<file path="src/rtl/bus_arbiter_rr.sv">
// bus_arbiter_rr: four-master round-robin arbiter for the shared system bus.
// Grants are registered and active low; a watchdog reclaims the bus when the
// owner's strobe waits too long for slave ready.
module bus_arbiter_rr #(
    parameter int TIMEOUT_CYCLES = 256,  // stalled cycles before reclaim, >= 2
    parameter int CNT_WIDTH      = 8     // 2**CNT_WIDTH >= TIMEOUT_CYCLES
) (
    input  logic       clk,
    input  logic       reset,
    input  logic       m0_req_,
    input  logic       m1_req_,
    input  logic       m2_req_,
    input  logic       m3_req_,
    output logic       m0_grnt_,
    output logic       m1_grnt_,
    output logic       m2_grnt_,
    output logic       m3_grnt_,
    input  logic       bus_as_,
    input  logic       bus_rdy_,
    output logic [1:0] owner,
    output logic       busy,
    output logic       timeout,
    output logic [1:0] err_master
);

    typedef enum logic [1:0] {
        ST_IDLE,
        ST_GRANT,
        ST_TIMEOUT
    } state_t;

    // Last count value before the watchdog fires.
    localparam logic [CNT_WIDTH-1:0] CNT_LAST = CNT_WIDTH'(TIMEOUT_CYCLES - 1);

    state_t               state;
    logic [3:0]           req;        // active-high view of the request pins
    logic [3:0]           grnt_n;     // active-low grant register
    logic [1:0]           last;       // most recently granted master
    logic [CNT_WIDTH-1:0] count;      // stalled-strobe cycles of current owner
    logic [1:0]           winner;
    logic                 any_req;
    logic                 owner_req;
    logic                 stall;

    assign req       = ~{m3_req_, m2_req_, m1_req_, m0_req_};
    assign any_req   = |req;
    assign owner_req = req[owner];
    // Strobe out and the slave has not answered yet.
    assign stall     = !bus_as_ && bus_rdy_;

    assign {m3_grnt_, m2_grnt_, m1_grnt_, m0_grnt_} = grnt_n;

    // Round-robin pick: first requester at last+1 .. last+4 (mod 4).
    always_comb begin
        // NOTE: give every always_comb output a value before any branch so no latch is inferred.
        winner = last;
        // Walk from the farthest candidate down so the nearest requester is written last.
        for (int i = 4; i >= 1; i--) begin
            if (req[last + 2'(i)]) begin
                winner = last + 2'(i);
            end
        end
    end

    // Arbitration state machine, watchdog and all registered outputs.
    always_ff @(posedge clk or posedge reset) begin
        if (reset) begin
            // NOTE: state uses non-blocking assignments so every register sees pre-edge values.
            state      <= ST_IDLE;
            grnt_n     <= 4'hF;
            busy       <= 1'b0;
            owner      <= 2'd0;
            timeout    <= 1'b0;
            err_master <= 2'd0;
            last       <= 2'd3;
            count      <= '0;
        end else begin
            timeout <= 1'b0;
            case (state)
                ST_IDLE: begin
                    count <= '0;
                    if (any_req) begin
                        grnt_n <= ~(4'b0001 << winner);
                        owner  <= winner;
                        last   <= winner;
                        busy   <= 1'b1;
                        state  <= ST_GRANT;
                    end
                end

                ST_GRANT: begin
                    if (!owner_req) begin
                        // Owner released: a release always beats a pending timeout.
                        count <= '0;
                        if (any_req) begin
                            grnt_n <= ~(4'b0001 << winner);
                            owner  <= winner;
                            last   <= winner;
                        end else begin
                            grnt_n <= 4'hF;
                            busy   <= 1'b0;
                            state  <= ST_IDLE;
                        end
                    end else if (stall) begin
                        if (count == CNT_LAST) begin
                            // Reclaim: the offender becomes lowest priority next round.
                            grnt_n     <= 4'hF;
                            busy       <= 1'b0;
                            timeout    <= 1'b1;
                            err_master <= owner;
                            last       <= owner;
                            count      <= '0;
                            state      <= ST_TIMEOUT;
                        end else begin
                            count <= count + 1'b1;
                        end
                    end else begin
                        count <= '0;
                    end
                end

                ST_TIMEOUT: begin
                    count <= '0;
                    state <= ST_IDLE;
                end

                default: begin
                    grnt_n <= 4'hF;
                    busy   <= 1'b0;
                    count  <= '0;
                    state  <= ST_IDLE;
                end
            endcase
        end
    end

endmodule

</file>
<file path="config.mk">
export PLATFORM = asap7
export DESIGN_NAME = bus_arbiter_rr
export DESIGN_NICKNAME = d
export VERILOG_FILES = /design/src/rtl/bus_arbiter_rr.sv
export SDC_FILE = /design/constraint.sdc
export NUM_CORES = 1
export LEC_CHECK = 0
export BUFFER_PORTS_ARGS = -buffer_cell BUFx3_ASAP7_75t_R
export CORE_UTILIZATION = 54
export CORNER = TC
export CTS_BUF_LIST = BUFx8_ASAP7_75t_R
export DETAILED_ROUTE_END_ITERATION = 8
export HOLD_SLACK_MARGIN = 12.0
export PLACE_DENSITY_LB_ADDON = 0.1
export SETUP_SLACK_MARGIN = 2.0
export SLEW_MARGIN = 25
export SYNTH_ARGS = -nofsm -noshare
export SYNTH_HDL_FRONTEND = slang
export SYNTH_SLANG_ARGS = --single-unit
</file>
<file path="constraint.sdc">
# times in ps, capacitances in fF
create_clock -name clk -period 260 [get_ports clk]
set_clock_uncertainty 20 [all_clocks]
set_input_delay 39 -clock clk [delete_from_list [all_inputs] [get_ports clk]]
set_output_delay 39 -clock clk [all_outputs]
set_load 0.5 [all_outputs]
</file>
======== After elaboration in Yosys (flattened, before gate mapping) ========
Index checks and enable logic that the tools add are counted.
operators by class
  $add $sub $neg .......................... 4
  multiply operators ...................... 0
  div/mod/pow operators ................... 0
  order comparisons ....................... 4
  eq/ne operators ......................... 8
  shift-type cells ........................ 1
  multiplexer cells ....................... 45
  bitwise gates (word level) .............. 3
  reductions and logical operators ........ 11
operator list
  kind                                                 number
  2-to-1 mux 8 bit                                     4
  2-to-1 mux 2 bit                                     14
  2-to-1 mux 4 bit                                     5
  2-to-1 mux 1 bit                                     13
  < comparator 2 x 3 -> 1 bit, second input constant   4
  case mux 2 bit (2 select lines)                      3
  case mux 4 bit (3 select lines)                      1
  AND reduction 4 bit                                  3
  inequality test 3 bit, second input constant         3
  adder 8 x 1 -> 8 bit, second input constant          1
  binary-select mux 1 bit (select 2 bit)               4
  equality test 8 bit, second input constant           1
  inverter 4 bit                                       2
  AND reduction 5 bit                                  1
  adder 2 bit, second input constant                   2
  inequality test 2 bit, second input constant         2
  OR reduction 4 bit                                   1
  << shifter 1 x 2 -> 4 bit, first input constant      1
  case mux 1 bit (3 select lines)                      1
  AND reduction 3 bit                                  1
  adder 2 x 1 -> 2 bit, second input constant          1
  equality test 2 x 1 -> 1 bit, second input constant  1
  equality test 2 bit, second input constant           1
  logical NOT 2 bit                                    1
  other kinds (5)                                      5
word-level totals
  bits in registers ....................... 22
  latch bits .............................. 0
  RAM bits ................................ 0
  memory bits (read-only) ................. 0
  input port bits ......................... 8
  output and inout bits ................... 10
  logic and storage cells ................. 84
  memories kept ........................... 0

======== Logic depth before layout (Yosys ltp) ========
Gate-level depths: netlist of the first run.
  word-level depth ........................ 11
  gate-level depth with buffers ........... 6
  mapped depth without buffers ............ 5

======== Least setup slack after synthesis of the first run ========
OpenSTA, ideal clock, no wires.
  path type ............................... register to register
  from .................................... reg count[0]
  to ...................................... reg last[1]
  setup time .............................. 18.8 ps
  arrival ................................. 248.4 ps
  required time ........................... 221.2 ps
  slack ................................... -27.2 ps
  cell stages (with the launch flop) ...... 7
  buffers on the path ..................... 1
  period minus slack after synthesis ...... 287.2 ps
  cell sequence ........................... DFFASRHQNx1 > OR5x2 > NOR2x2 > AO221x1 > BUFx6f > AO21x1 > OA21x2
between the ends
  cells in the longest elaborated chain, start to end .. 3
RTL lines
  item                             line  text
  from (decl)                      39    logic [CNT_WIDTH-1:0] count;
  from (signal assigned)           115   count <= count + 1'b1;
  equality test 8 bit              105   if (count == CNT_LAST) begin
  inequality test 3 bit (no line)  -
  AND reduction 3 bit (no line)    -
  to (signal assigned)             85    last <= winner;
  to (signal assigned)             98    last <= winner;
  to (signal assigned)             111   last <= owner;
  to (decl)                        38    logic [1:0] last;
No other way between the ends.
A chain may end at the register's enable or synchronous reset.

======== Worst setup path in the final report of the first run ========
  from .................................... reg owner[0]
  to ...................................... reg owner[0]
between the ends
  cells in the longest elaborated chain, start to end .. 4
  elaborated cells on any way between the ends .. 7
  those cells by class .................... 1 x eq/ne; 5 x mux; 1 x reduce/logical
RTL lines
  item                                    line  text
  from (decl)                             20    output logic [1:0] owner,
  from (signal assigned)                  84    owner <= winner;
  from (signal assigned)                  97    owner <= winner;
  binary-select mux 1 bit (select 2 bit)  47    assign owner_req = req[owner];
  2-to-1 mux 1 bit (not written as such)  47
  inequality test 2 bit (no line)         -
  AND reduction 2 bit (no line)           -
Parallel ways exist; a longest one is shown, timed or not. The select of a mux whose other input is x is not followed.

==> results.sh, run 1 <==
export IMPL_synth_most_common_cell="DFFASRHQNx1"
export IMPL_drc=0
export IMPL_gp_congestion=0.496
export IMPL_fill_cells=163
export IMPL_wire_per_inst_um=1.52
export IMPL_cp_start_kind="flop"
export IMPL_ios=18
export IMPL_status="complete, but fails checks"
export IMPL_htree_levels=1
export IMPL_critPathKind="flop to flop"
export IMPL_yosysSeqAreaShare_pct=44.9
export IMPL_violations="setup timing"
export IMPL_fin_ws_ps=-16.9
export IMPL_yosys_top_cells_area="DFFASRHQNx1 45%, AOI21x1 5.7%, AND3x1 5.2%"
export IMPL_nNetsFinal=204
export IMPL_pre_cts_ws_ps=-10.7
export IMPL_first_global_vias=1395
export IMPL_reg2regPathDepth=6
export IMPL_slew_headroom_pct=77.5
export IMPL_start_util_pct=56.2
export IMPL_gr_usage_all_layers_pct=7.51
export IMPL_synthCells=129
export IMPL_yosysWarnings=1
export IMPL_root_buffer="BUFx8"
export IMPL_gr_total_overflow=0
export IMPL_stdcell_count=237
export IMPL_diodes=0
export IMPL_async_flop_share_pct=100
export IMPL_yosysUniqueCellTypes=32
export IMPL_coreArea_um2=33.1
export IMPL_wl_um=360
export IMPL_hold_path_depth=4
export IMPL_drt_vias_per_instance=6.11
export IMPL_cts_buffers_inserted=3
export IMPL_ys_ff_latch=22
export IMPL_synth_top_cell_by_area="DFFASRHQNx1"
export IMPL_synthFlopType="DFFASRHQNx1"
export IMPL_route_vias_total=1449
export IMPL_grt_pass1_wl_um=587
export IMPL_endpoint_kind="flop"
export IMPL_clk_path_buf_depth=2
export IMPL_p_per_area_nw_per_um2=18800
export IMPL_fin_tns_setup_ps=-186
export IMPL_finalSetupViolations=20
export IMPL_dieArea_um2=61.8
export IMPL_post_route_period_util_pct=106
export IMPL_hold_path_class="input pin to flop"
export IMPL_ir_drop_mv=15.4
export IMPL_worstSkewPairLatency_ps=45
export IMPL_drt_first_pass_iters=3
export IMPL_yosys_area_top_type_share_pct=44.9
export IMPL_dpl_hpwl_um=273
export IMPL_rows=21
export IMPL_cp_required_ps=270
export IMPL_cp_max_fo=9
export IMPL_syn_cell_area_um2=18.6
export IMPL_clk_pin_slew_ps=16
export IMPL_avgSynthCellArea_um2=0.144
export IMPL_hold_viol=0
export IMPL_cts_sinks=22
export IMPL_period_minus_slack_ps=277
export IMPL_p_leak_uw=0.0200
export IMPL_final_util_pct=76.8
export IMPL_rsz0062_at_grt="yes"
export IMPL_synth_common_cells="22 x DFFASRHQNx1, 20 x INVx1, 11 x AND3x1, 11 x NAND2x1"
export IMPL_cap_violations=0
export IMPL_tightestPinTransition_ps=72.1
export IMPL_dp_cells=227
export IMPL_worstPathArrival_ps=286
export IMPL_finalMaxSlewViolations=0
export IMPL_drt_iter0_markers=26
export IMPL_die_x_um=7.86
export IMPL_drive_above_1_share_pct=37.4
export IMPL_area_growth_pct=36.7
export IMPL_cts_tree="done"
export IMPL_postRouteAntennaNets=0
export IMPL_grt_max_degree=17
export IMPL_fmax_mhz=3610
export IMPL_numPortBuffers=17
export IMPL_die_y_um=7.86
final cells by class:
| class | instances | area (um^2) | share of cell area [%] |
|---|---|---|---|
| clock buffers | 4 | 0.700 | 2.76 |
| inverters | 21 | 0.948 | 3.73 |
| multi-input cells | 82 | 9.21 | 36.3 |
| flip-flops and latches | 22 | 8.34 | 32.9 |
| well taps | 42 | 1.22 | 4.82 |
| tie cells | 22 | 0.962 | 3.79 |
| repair buffers | 44 | 3.99 | 15.7 |
sequential cells by signal, indices dropped and copies added (netlist names):
register and cells:
busy 1, count 8, err_master 2, grnt_n 4
last 2, owner 2, state 2, timeout 1
kinds of logic (layout without fill, tap and decap cells):
kind of cell / count (synthesis) / count (layout) / synth area share [%]
xor+xnor: 1 / 1 / 0.863
other cells: 1 / 22 / 0.235
simple gates: 45 / 45 / 23.3
compound gates: 36 / 36 / 24.1
flops: 22 / 22 / 44.9
buf+inv: 24 / 69 / 6.59
worst max-delay path, stage by stage, from the launching register on:
cell and delay, ps:
DFFASRHQNx1 75, AND2x2 34, AO211x2 27, AO221x1 33
BUFx6f 23, NAND2x2 21, AO22x2 26
metal layers:
layer  global-route usage [%]  vias to the layer above  routed length, um
M2                       16.3                      807                126
M4                       2.50                       14                 37
M5                       2.09                        0                 11
M3                       15.9                       68                185
M7                          0                        -                  0
M6                          0                        0                  0
M1                          -                      560                  -
through the flow:
| step | hold WS, ps | total power [uW] | area [um^2] |
|---|---|---|---|
| 2_1_floorplan | 36.1 | 310 | 19.6 |
| 3_3_place_gp | 37.7 | 374 | 23.9 |
| 3_5_place_dp | 38.4 | 376 | 23.9 |
| 4_1_cts | 25.8 | 467 | 25.0 |
| 5_1_grt | 25.6 | 490 | 25.4 |
| 6_report | 24.4 | 476 | 25.4 |
placed cells by master (no fill, tap or decap), drive strengths merged, types with 3 or more instances in the layout:
master | netlist | final
OR2 | 4 | 4
NAND2 | 12 | 12
AOI21 | 9 | 9
BUF | 3 | 48
AO221 | 3 | 3
AND5 | 4 | 4
TIEHI | 1 | 22
INV | 21 | 21
DFFASRHQN | 22 | 22
AND2 | 5 | 5
OR3 | 4 | 4
AO21 | 9 | 9
AND3 | 11 | 11
where the power goes:
group	switching (uW)	leakage (uW)	internal, uW
logic	125	0.0153	138
clock network	31.4	0.000955	52.2
registers	19.7	0.00376	110
path summary, 6_finish.rpt:
kind / startpoint / endpoint / slack [ps]
max: owner[0]$_DFFE_PP0P_ / owner[0]$_DFFE_PP0P_ / -17
min: bus_rdy_ / state[0]$_DFFE_PP0P_ / 24
max reg2reg: owner[0]$_DFFE_PP0P_ / owner[0]$_DFFE_PP0P_ / -17
min reg2reg: err_master[1]$_DFFE_PP0P_ / err_master[1]$_DFFE_PP0P_ / 38
max in group asynchronous: reset / state[1]$_DFFE_PP0P_ / 131
min in group asynchronous: reset / grnt_n[0]$_DFFE_PP1P_ / 25
what timing repair did:
action	in CTS	in global routing
hold buffers	2	0
setup buffers	3	2
pin swaps	10	8
endpoints found under the hold margin	6	0
endpoints found under the setup margin	22	23
resized for setup	1	3
No activity file was read; power rests on OpenSTA's default activity.
==> run 2, diff against run 1 <==
- MAX_ROUTING_LAYER: default -> M5
- PLACE_DENSITY: default -> 0.79
- PLACE_DENSITY_LB_ADDON: 0.1 -> default
- REMOVE_ABC_BUFFERS: default -> 1
==> results.sh, run 2 (synthesis gave the netlist of run 1 again) <==
export IMPL_fmax_mhz=3600
export IMPL_p_leak_uw=0.0206
export IMPL_largest_reg_flops=8
export IMPL_finalSetupViolations=21
export IMPL_hold_viol=0
export IMPL_r2r_end="count[7]$_DFF_PP0_"
export IMPL_finalMaxSlewViolations=0
export IMPL_rows=21
export IMPL_postRouteAntennaNets=0
export IMPL_cp_max_fo=6
export IMPL_layout_common_cells="45 x BUFx3, 22 x DFFASRHQNx1, 22 x TIEHIx1, 20 x INVx1"
export IMPL_endpoint_kind="flop"
export IMPL_placed_area_um2=24.2
export IMPL_grt_pass1_wl_um=632
export IMPL_die_y_um=7.86
export IMPL_diodes=0
export IMPL_slew_headroom_pct=76.7
export IMPL_first_global_vias=1450
export IMPL_hold_path_depth=4
export IMPL_dieArea_um2=61.8
export IMPL_cts_sinks=22
export IMPL_wire_per_inst_um=1.53
export IMPL_numPortBuffers=17
export IMPL_top_regs="count x8, grnt_n x4"
export IMPL_route_vias_total=1515
export IMPL_status="complete, but fails checks"
export IMPL_r2r_setup_slack_ps=-18
export IMPL_pre_cts_ws_ps=-34.2
export IMPL_whs_ps=26.4
export IMPL_drt_vias_per_instance=6.23
export IMPL_die_x_um=7.86
export IMPL_ios=18
export IMPL_worstHoldEndpoint="state[0]$_DFFE_PP0P_"
export IMPL_fin_tns_setup_ps=-229
export IMPL_fin_ws_ps=-17.6
export IMPL_top_register="count"
export IMPL_gr_total_overflow=0
export IMPL_area_growth_pct=38.4
export IMPL_root_buffer="BUFx8"
export IMPL_gp_congestion=0.582
export IMPL_clk_path_buf_depth=2
export IMPL_final_common_cell="BUFx3"
export IMPL_wl_um=373
export IMPL_rsz0062_at_grt="yes"
export IMPL_worstHoldStart="bus_rdy_"
export IMPL_post_route_period_util_pct=107
export IMPL_ir_drop_mv=12.1
export IMPL_htree_levels=1
export IMPL_fill_cells=160
export IMPL_clk_pin_slew_ps=15
export IMPL_hold_path_class="input pin to flop"
export IMPL_drt_first_pass_iters=4
export IMPL_r2r_start="owner[0]$_DFFE_PP0P_"
export IMPL_grt_max_degree=17
export IMPL_p_per_area_nw_per_um2=18300
export IMPL_drc=0
export IMPL_worstSkewPairLatency_ps=45
export IMPL_tightestPinTransition_ps=74.5
export IMPL_cp_start_kind="flop"
export IMPL_coreArea_um2=33.1
export IMPL_reg2regPathDepth=6
export IMPL_nNetsFinal=211
export IMPL_worstPathArrival_ps=285
export IMPL_cts_tree="done"
export IMPL_drt_iter0_markers=84
export IMPL_critPathKind="flop to flop"
export IMPL_cp_required_ps=267
export IMPL_fin_area_um2=25.7
export IMPL_start_util_pct=56.2
export IMPL_dpl_hpwl_um=297
export IMPL_drive_above_1_share_pct=37.8
export IMPL_cap_violations=0
export IMPL_violations="setup timing"
export IMPL_gr_usage_all_layers_pct=10.6
export IMPL_period_minus_slack_ps=278
export IMPL_cts_buffers_inserted=3
## run 2: changes by cell type in the layout (fill, tap and decap cells not counted)
cell     delta
AND2x2      -1
AND2x4      +1
AND5x1      +1
AND5x2      -1
AO221x2     +1
BUFx3       +6
BUFx8       -1
INVx1       +1
INVx2       -1
NAND2x1     +1
NAND2x2     -1
## run 2: stage by stage
| step | total power (uW) | cells | utilization, % |
|---|---|---|---|
| finish | 472 | 243 | 77.7 |
| global route | 486 | 243 | 77.7 |
| CTS | 467 | 243 | 77.6 |
| detailed placement | 374 | 232 | 73.3 |
| global placement | 368 | 232 | 73.3 |
| floorplan | 299 | 147 | - |
## run 2: area by class of cell
type	count	area, um^2	share of cell area [%]
multi-input cells	83	9.20	35.8
flip-flops and latches	22	8.34	32.4
inverters	21	0.933	3.63
clock buffers	3	0.525	2.04
repair buffers	50	4.52	17.6
well taps	42	1.22	4.76
tie cells	22	0.962	3.74
## run 2: layer usage
| layer | part of all wire (%) | wire length [um] | vias to the layer above | global-route usage, % |
|---|---|---|---|---|
| M7 | 0 | 0 | - | - |
| M6 | 0 | 0 | 0 | - |
| M5 | 1.9 | 7 | 0 | 1.95 |
| M4 | 9.9 | 37 | 11 | 1.94 |
| M3 | 51 | 191 | 106 | 16.8 |
| M2 | 36 | 136 | 821 | 18.8 |
| M1 | - | - | 577 | - |
## run 2: where the power goes
part | switching, uW | internal (uW) | leakage [uW]
Clock | 28.7 | 39.4 | 0.000716
Sequential | 21.4 | 110 | 0.00376
Combinational | 127 | 145 | 0.0161
Total | 177 | 295 | 0.0206
## run 2: worst max path at each step
stage	from	to	slack, ps	cells past startpoint
floorplan	count[0]$_DFF_PP0_	grnt_n[0]$_DFFE_PP1P_	-38	5
global placement	owner[0]$_DFFE_PP0P_	owner[0]$_DFFE_PP0P_	-32	5
detailed placement	owner[0]$_DFFE_PP0P_	owner[0]$_DFFE_PP0P_	-34	5
CTS	owner[0]$_DFFE_PP0P_	count[7]$_DFF_PP0_	-16	6
global route	owner[0]$_DFFE_PP0P_	count[7]$_DFF_PP0_	-25	6
finish	owner[0]$_DFFE_PP0P_	count[7]$_DFF_PP0_	-18	6
## run 2: worst max-delay path: stages, from the launching register on
cell,delay (ps)
DFFASRHQNx1,76
AND2x2,33
BUFx3,18
AOI211x1,21
OA211x2,42
BUFx6f,23
AND3x1,25
## run 2: repair_timing
item | CTS | global route
pin swaps | 19 | 4
endpoints found under the setup margin | 22 | 22
hold buffers | 2 | 0
endpoints found under the hold margin | 6 | 0
setup buffers | 5 | 0
cloned | 1 | 0
gates resized for setup | 3 | 1
==> run 3, diff against run 2 <==
- CORE_UTILIZATION: 54 -> 59
- PLACE_DENSITY: 0.79 -> 0.82
- clock period: 260 -> 280 ps (I/O delays scaled with it)
==> results.sh, run 3 (synthesis gave the netlist of run 1 again) <==
export IMPL_r2r_end="owner[0]$_DFFE_PP0P_"
export IMPL_seq_area_um2=8.34
export IMPL_drt_first_pass_iters=4
export IMPL_gp_congestion=0.551
export IMPL_dp_cells=218
export IMPL_diodes=0
export IMPL_period_minus_slack_ps=277
export IMPL_drc=0
export IMPL_cap_violations=0
export IMPL_numPortBuffers=17
export IMPL_route_vias_total=1407
export IMPL_multi_input_comb_area_um2=9.33
export IMPL_clk_pin_slew_ps=16
export IMPL_clk_path_buf_depth=2
export IMPL_ir_drop_mv=7.53
export IMPL_gr_usage_all_layers_pct=10.3
export IMPL_top_register="count"
export IMPL_cp_max_fo=5
export IMPL_coreArea_um2=30.0
export IMPL_fmax_mhz=3610
export IMPL_drt_iter0_markers=34
export IMPL_final_common_cell="BUFx3"
export IMPL_fin_ws_ps=3.03
export IMPL_postRouteAntennaNets=0
export IMPL_cts_sinks=22
export IMPL_grt_pass1_wl_um=604
export IMPL_critPathKind="flop to flop"
export IMPL_post_route_period_util_pct=98.9
export IMPL_worstPathArrival_ps=287
export IMPL_p_leak_uw=0.0182
export IMPL_p_per_area_nw_per_um2=16700
export IMPL_rows=20
export IMPL_endpoint_kind="flop"
export IMPL_start_util_pct=61.8
export IMPL_nNetsFinal=196
export IMPL_cpPeakStageDelay_ps=77
export IMPL_root_buffer="BUFx8"
export IMPL_die_x_um=7.61
export IMPL_area_growth_pct=30.8
export IMPL_layout_common_cells="33 x BUFx3, 22 x DFFASRHQNx1, 22 x TIEHIx1, 20 x INVx1, 11 x AND3x1"
export IMPL_wl_um=343
export IMPL_top_regs="count x8, grnt_n x4"
export IMPL_slew_headroom_pct=56.3
export IMPL_stdcell_count=227
export IMPL_reg2regPathDepth=5
export IMPL_drive_above_1_share_pct=34.2
export IMPL_fin_tns_setup_ps=0
export IMPL_rsz0062_at_grt="yes"
export IMPL_die_y_um=7.61
export IMPL_cp_slowest_cell="DFFASRHQNx1"
export IMPL_power_total_uw=407
export IMPL_hold_path_class="input pin to async pin"
export IMPL_pre_cts_ws_ps=-15.1
export IMPL_largest_reg_flops=8
export IMPL_wire_per_inst_um=1.51
export IMPL_tightestPinTransition_ps=140
export IMPL_hold_viol=0
export IMPL_r2r_setup_slack_ps=3
export IMPL_cts_tree="done"
export IMPL_whs_ps=22.0
export IMPL_fill_cells=141
export IMPL_worstSkewPairLatency_ps=45
export IMPL_dieArea_um2=57.9
export IMPL_grt_max_degree=15
export IMPL_gr_total_overflow=0
export IMPL_first_global_vias=1380
export IMPL_htree_levels=1
export IMPL_cp_required_ps=290
export IMPL_cp_start_kind="flop"
export IMPL_finalSetupViolations=0
export IMPL_status="finished clean"
export IMPL_drt_vias_per_instance=6.20
export IMPL_finalMaxSlewViolations=0
export IMPL_dpl_hpwl_um=260
export IMPL_cp_cell_sequence="AND2x2, AO211x2, AO221x2, NAND2x2, AO22x2"
export IMPL_ios=18
export IMPL_cts_buffers_inserted=3
export IMPL_r2r_start="owner[0]$_DFFE_PP0P_"
-- run 3: cell count changes in the layout (fill, tap and decap cells not counted), sizes merged --
cell,change
INV,+1
OA211,+1
BUF,-16
-- run 3: stage by stage --
step,util [%],area (um^2)
floorplan,-,19.2
global placement,76.8,23.1
detailed placement,76.8,23.1
CTS,80.0,24.0
global route,80.9,24.3
finish,80.9,24.3
-- run 3: layer usage --
layer | wire, um | track usage [%] | vias up
M2 | 130 | 18.1 | 757
M3 | 169 | 16.0 | 87
M7 | 0 | - | -
M1 | - | - | 551
M5 | 11 | 2.89 | 0
M4 | 32 | 1.98 | 12
M6 | 0 | - | 0
-- run 3: layout make-up --
class / instances / share of cell area [%]
clock inverter: 1 / 0.300
timing repair buffer: 34 / 12.2
clock buffer: 3 / 2.16
inverter: 21 / 3.84
sequential: 22 / 34.3
multi-input combinational: 84 / 38.4
tap: 40 / 4.80
tie: 22 / 3.96
-- run 3: worst max path at each step --
stage                     slack, ps            startpoint               endpoint
after floorplan                 -18    count[0]$_DFF_PP0_  grnt_n[0]$_DFFE_PP1P_
after global placement           -9  owner[0]$_DFFE_PP0P_   owner[0]$_DFFE_PP0P_
after detailed placement        -15  owner[0]$_DFFE_PP0P_   owner[0]$_DFFE_PP0P_
after CTS                         1  owner[0]$_DFFE_PP0P_   owner[0]$_DFFE_PP0P_
after global routing           -0.3  owner[0]$_DFFE_PP0P_   owner[0]$_DFFE_PP0P_
final                             3  owner[0]$_DFFE_PP0P_   owner[0]$_DFFE_PP0P_
-- run 3: what timing repair did --
action | 4_1_cts | 5_1_grt
endpoints found under the hold margin | 7 | 0
pin swaps | 3 | 5
setup buffers | 0 | 2
hold buffers | 1 | 0
gates cloned | 2 | 0
resized for setup | 1 | 3
endpoints found under the setup margin | 10 | 12
-- run 3: critical path: cells and delay by family, from the launching register on --
kind	cells	cell delay (ps)
and+or+nand+nor	2	61
DFF	1	77
AOI/OAI and AO/OA	3	102
-- run 3: where the power goes --
group          leakage (uW)  internal, uW  total (uW)  switching [uW]
Sequential          0.00376           102         120            18.0
Clock              0.000793          38.0        68.8            30.8
Combinational        0.0137           108         218             110
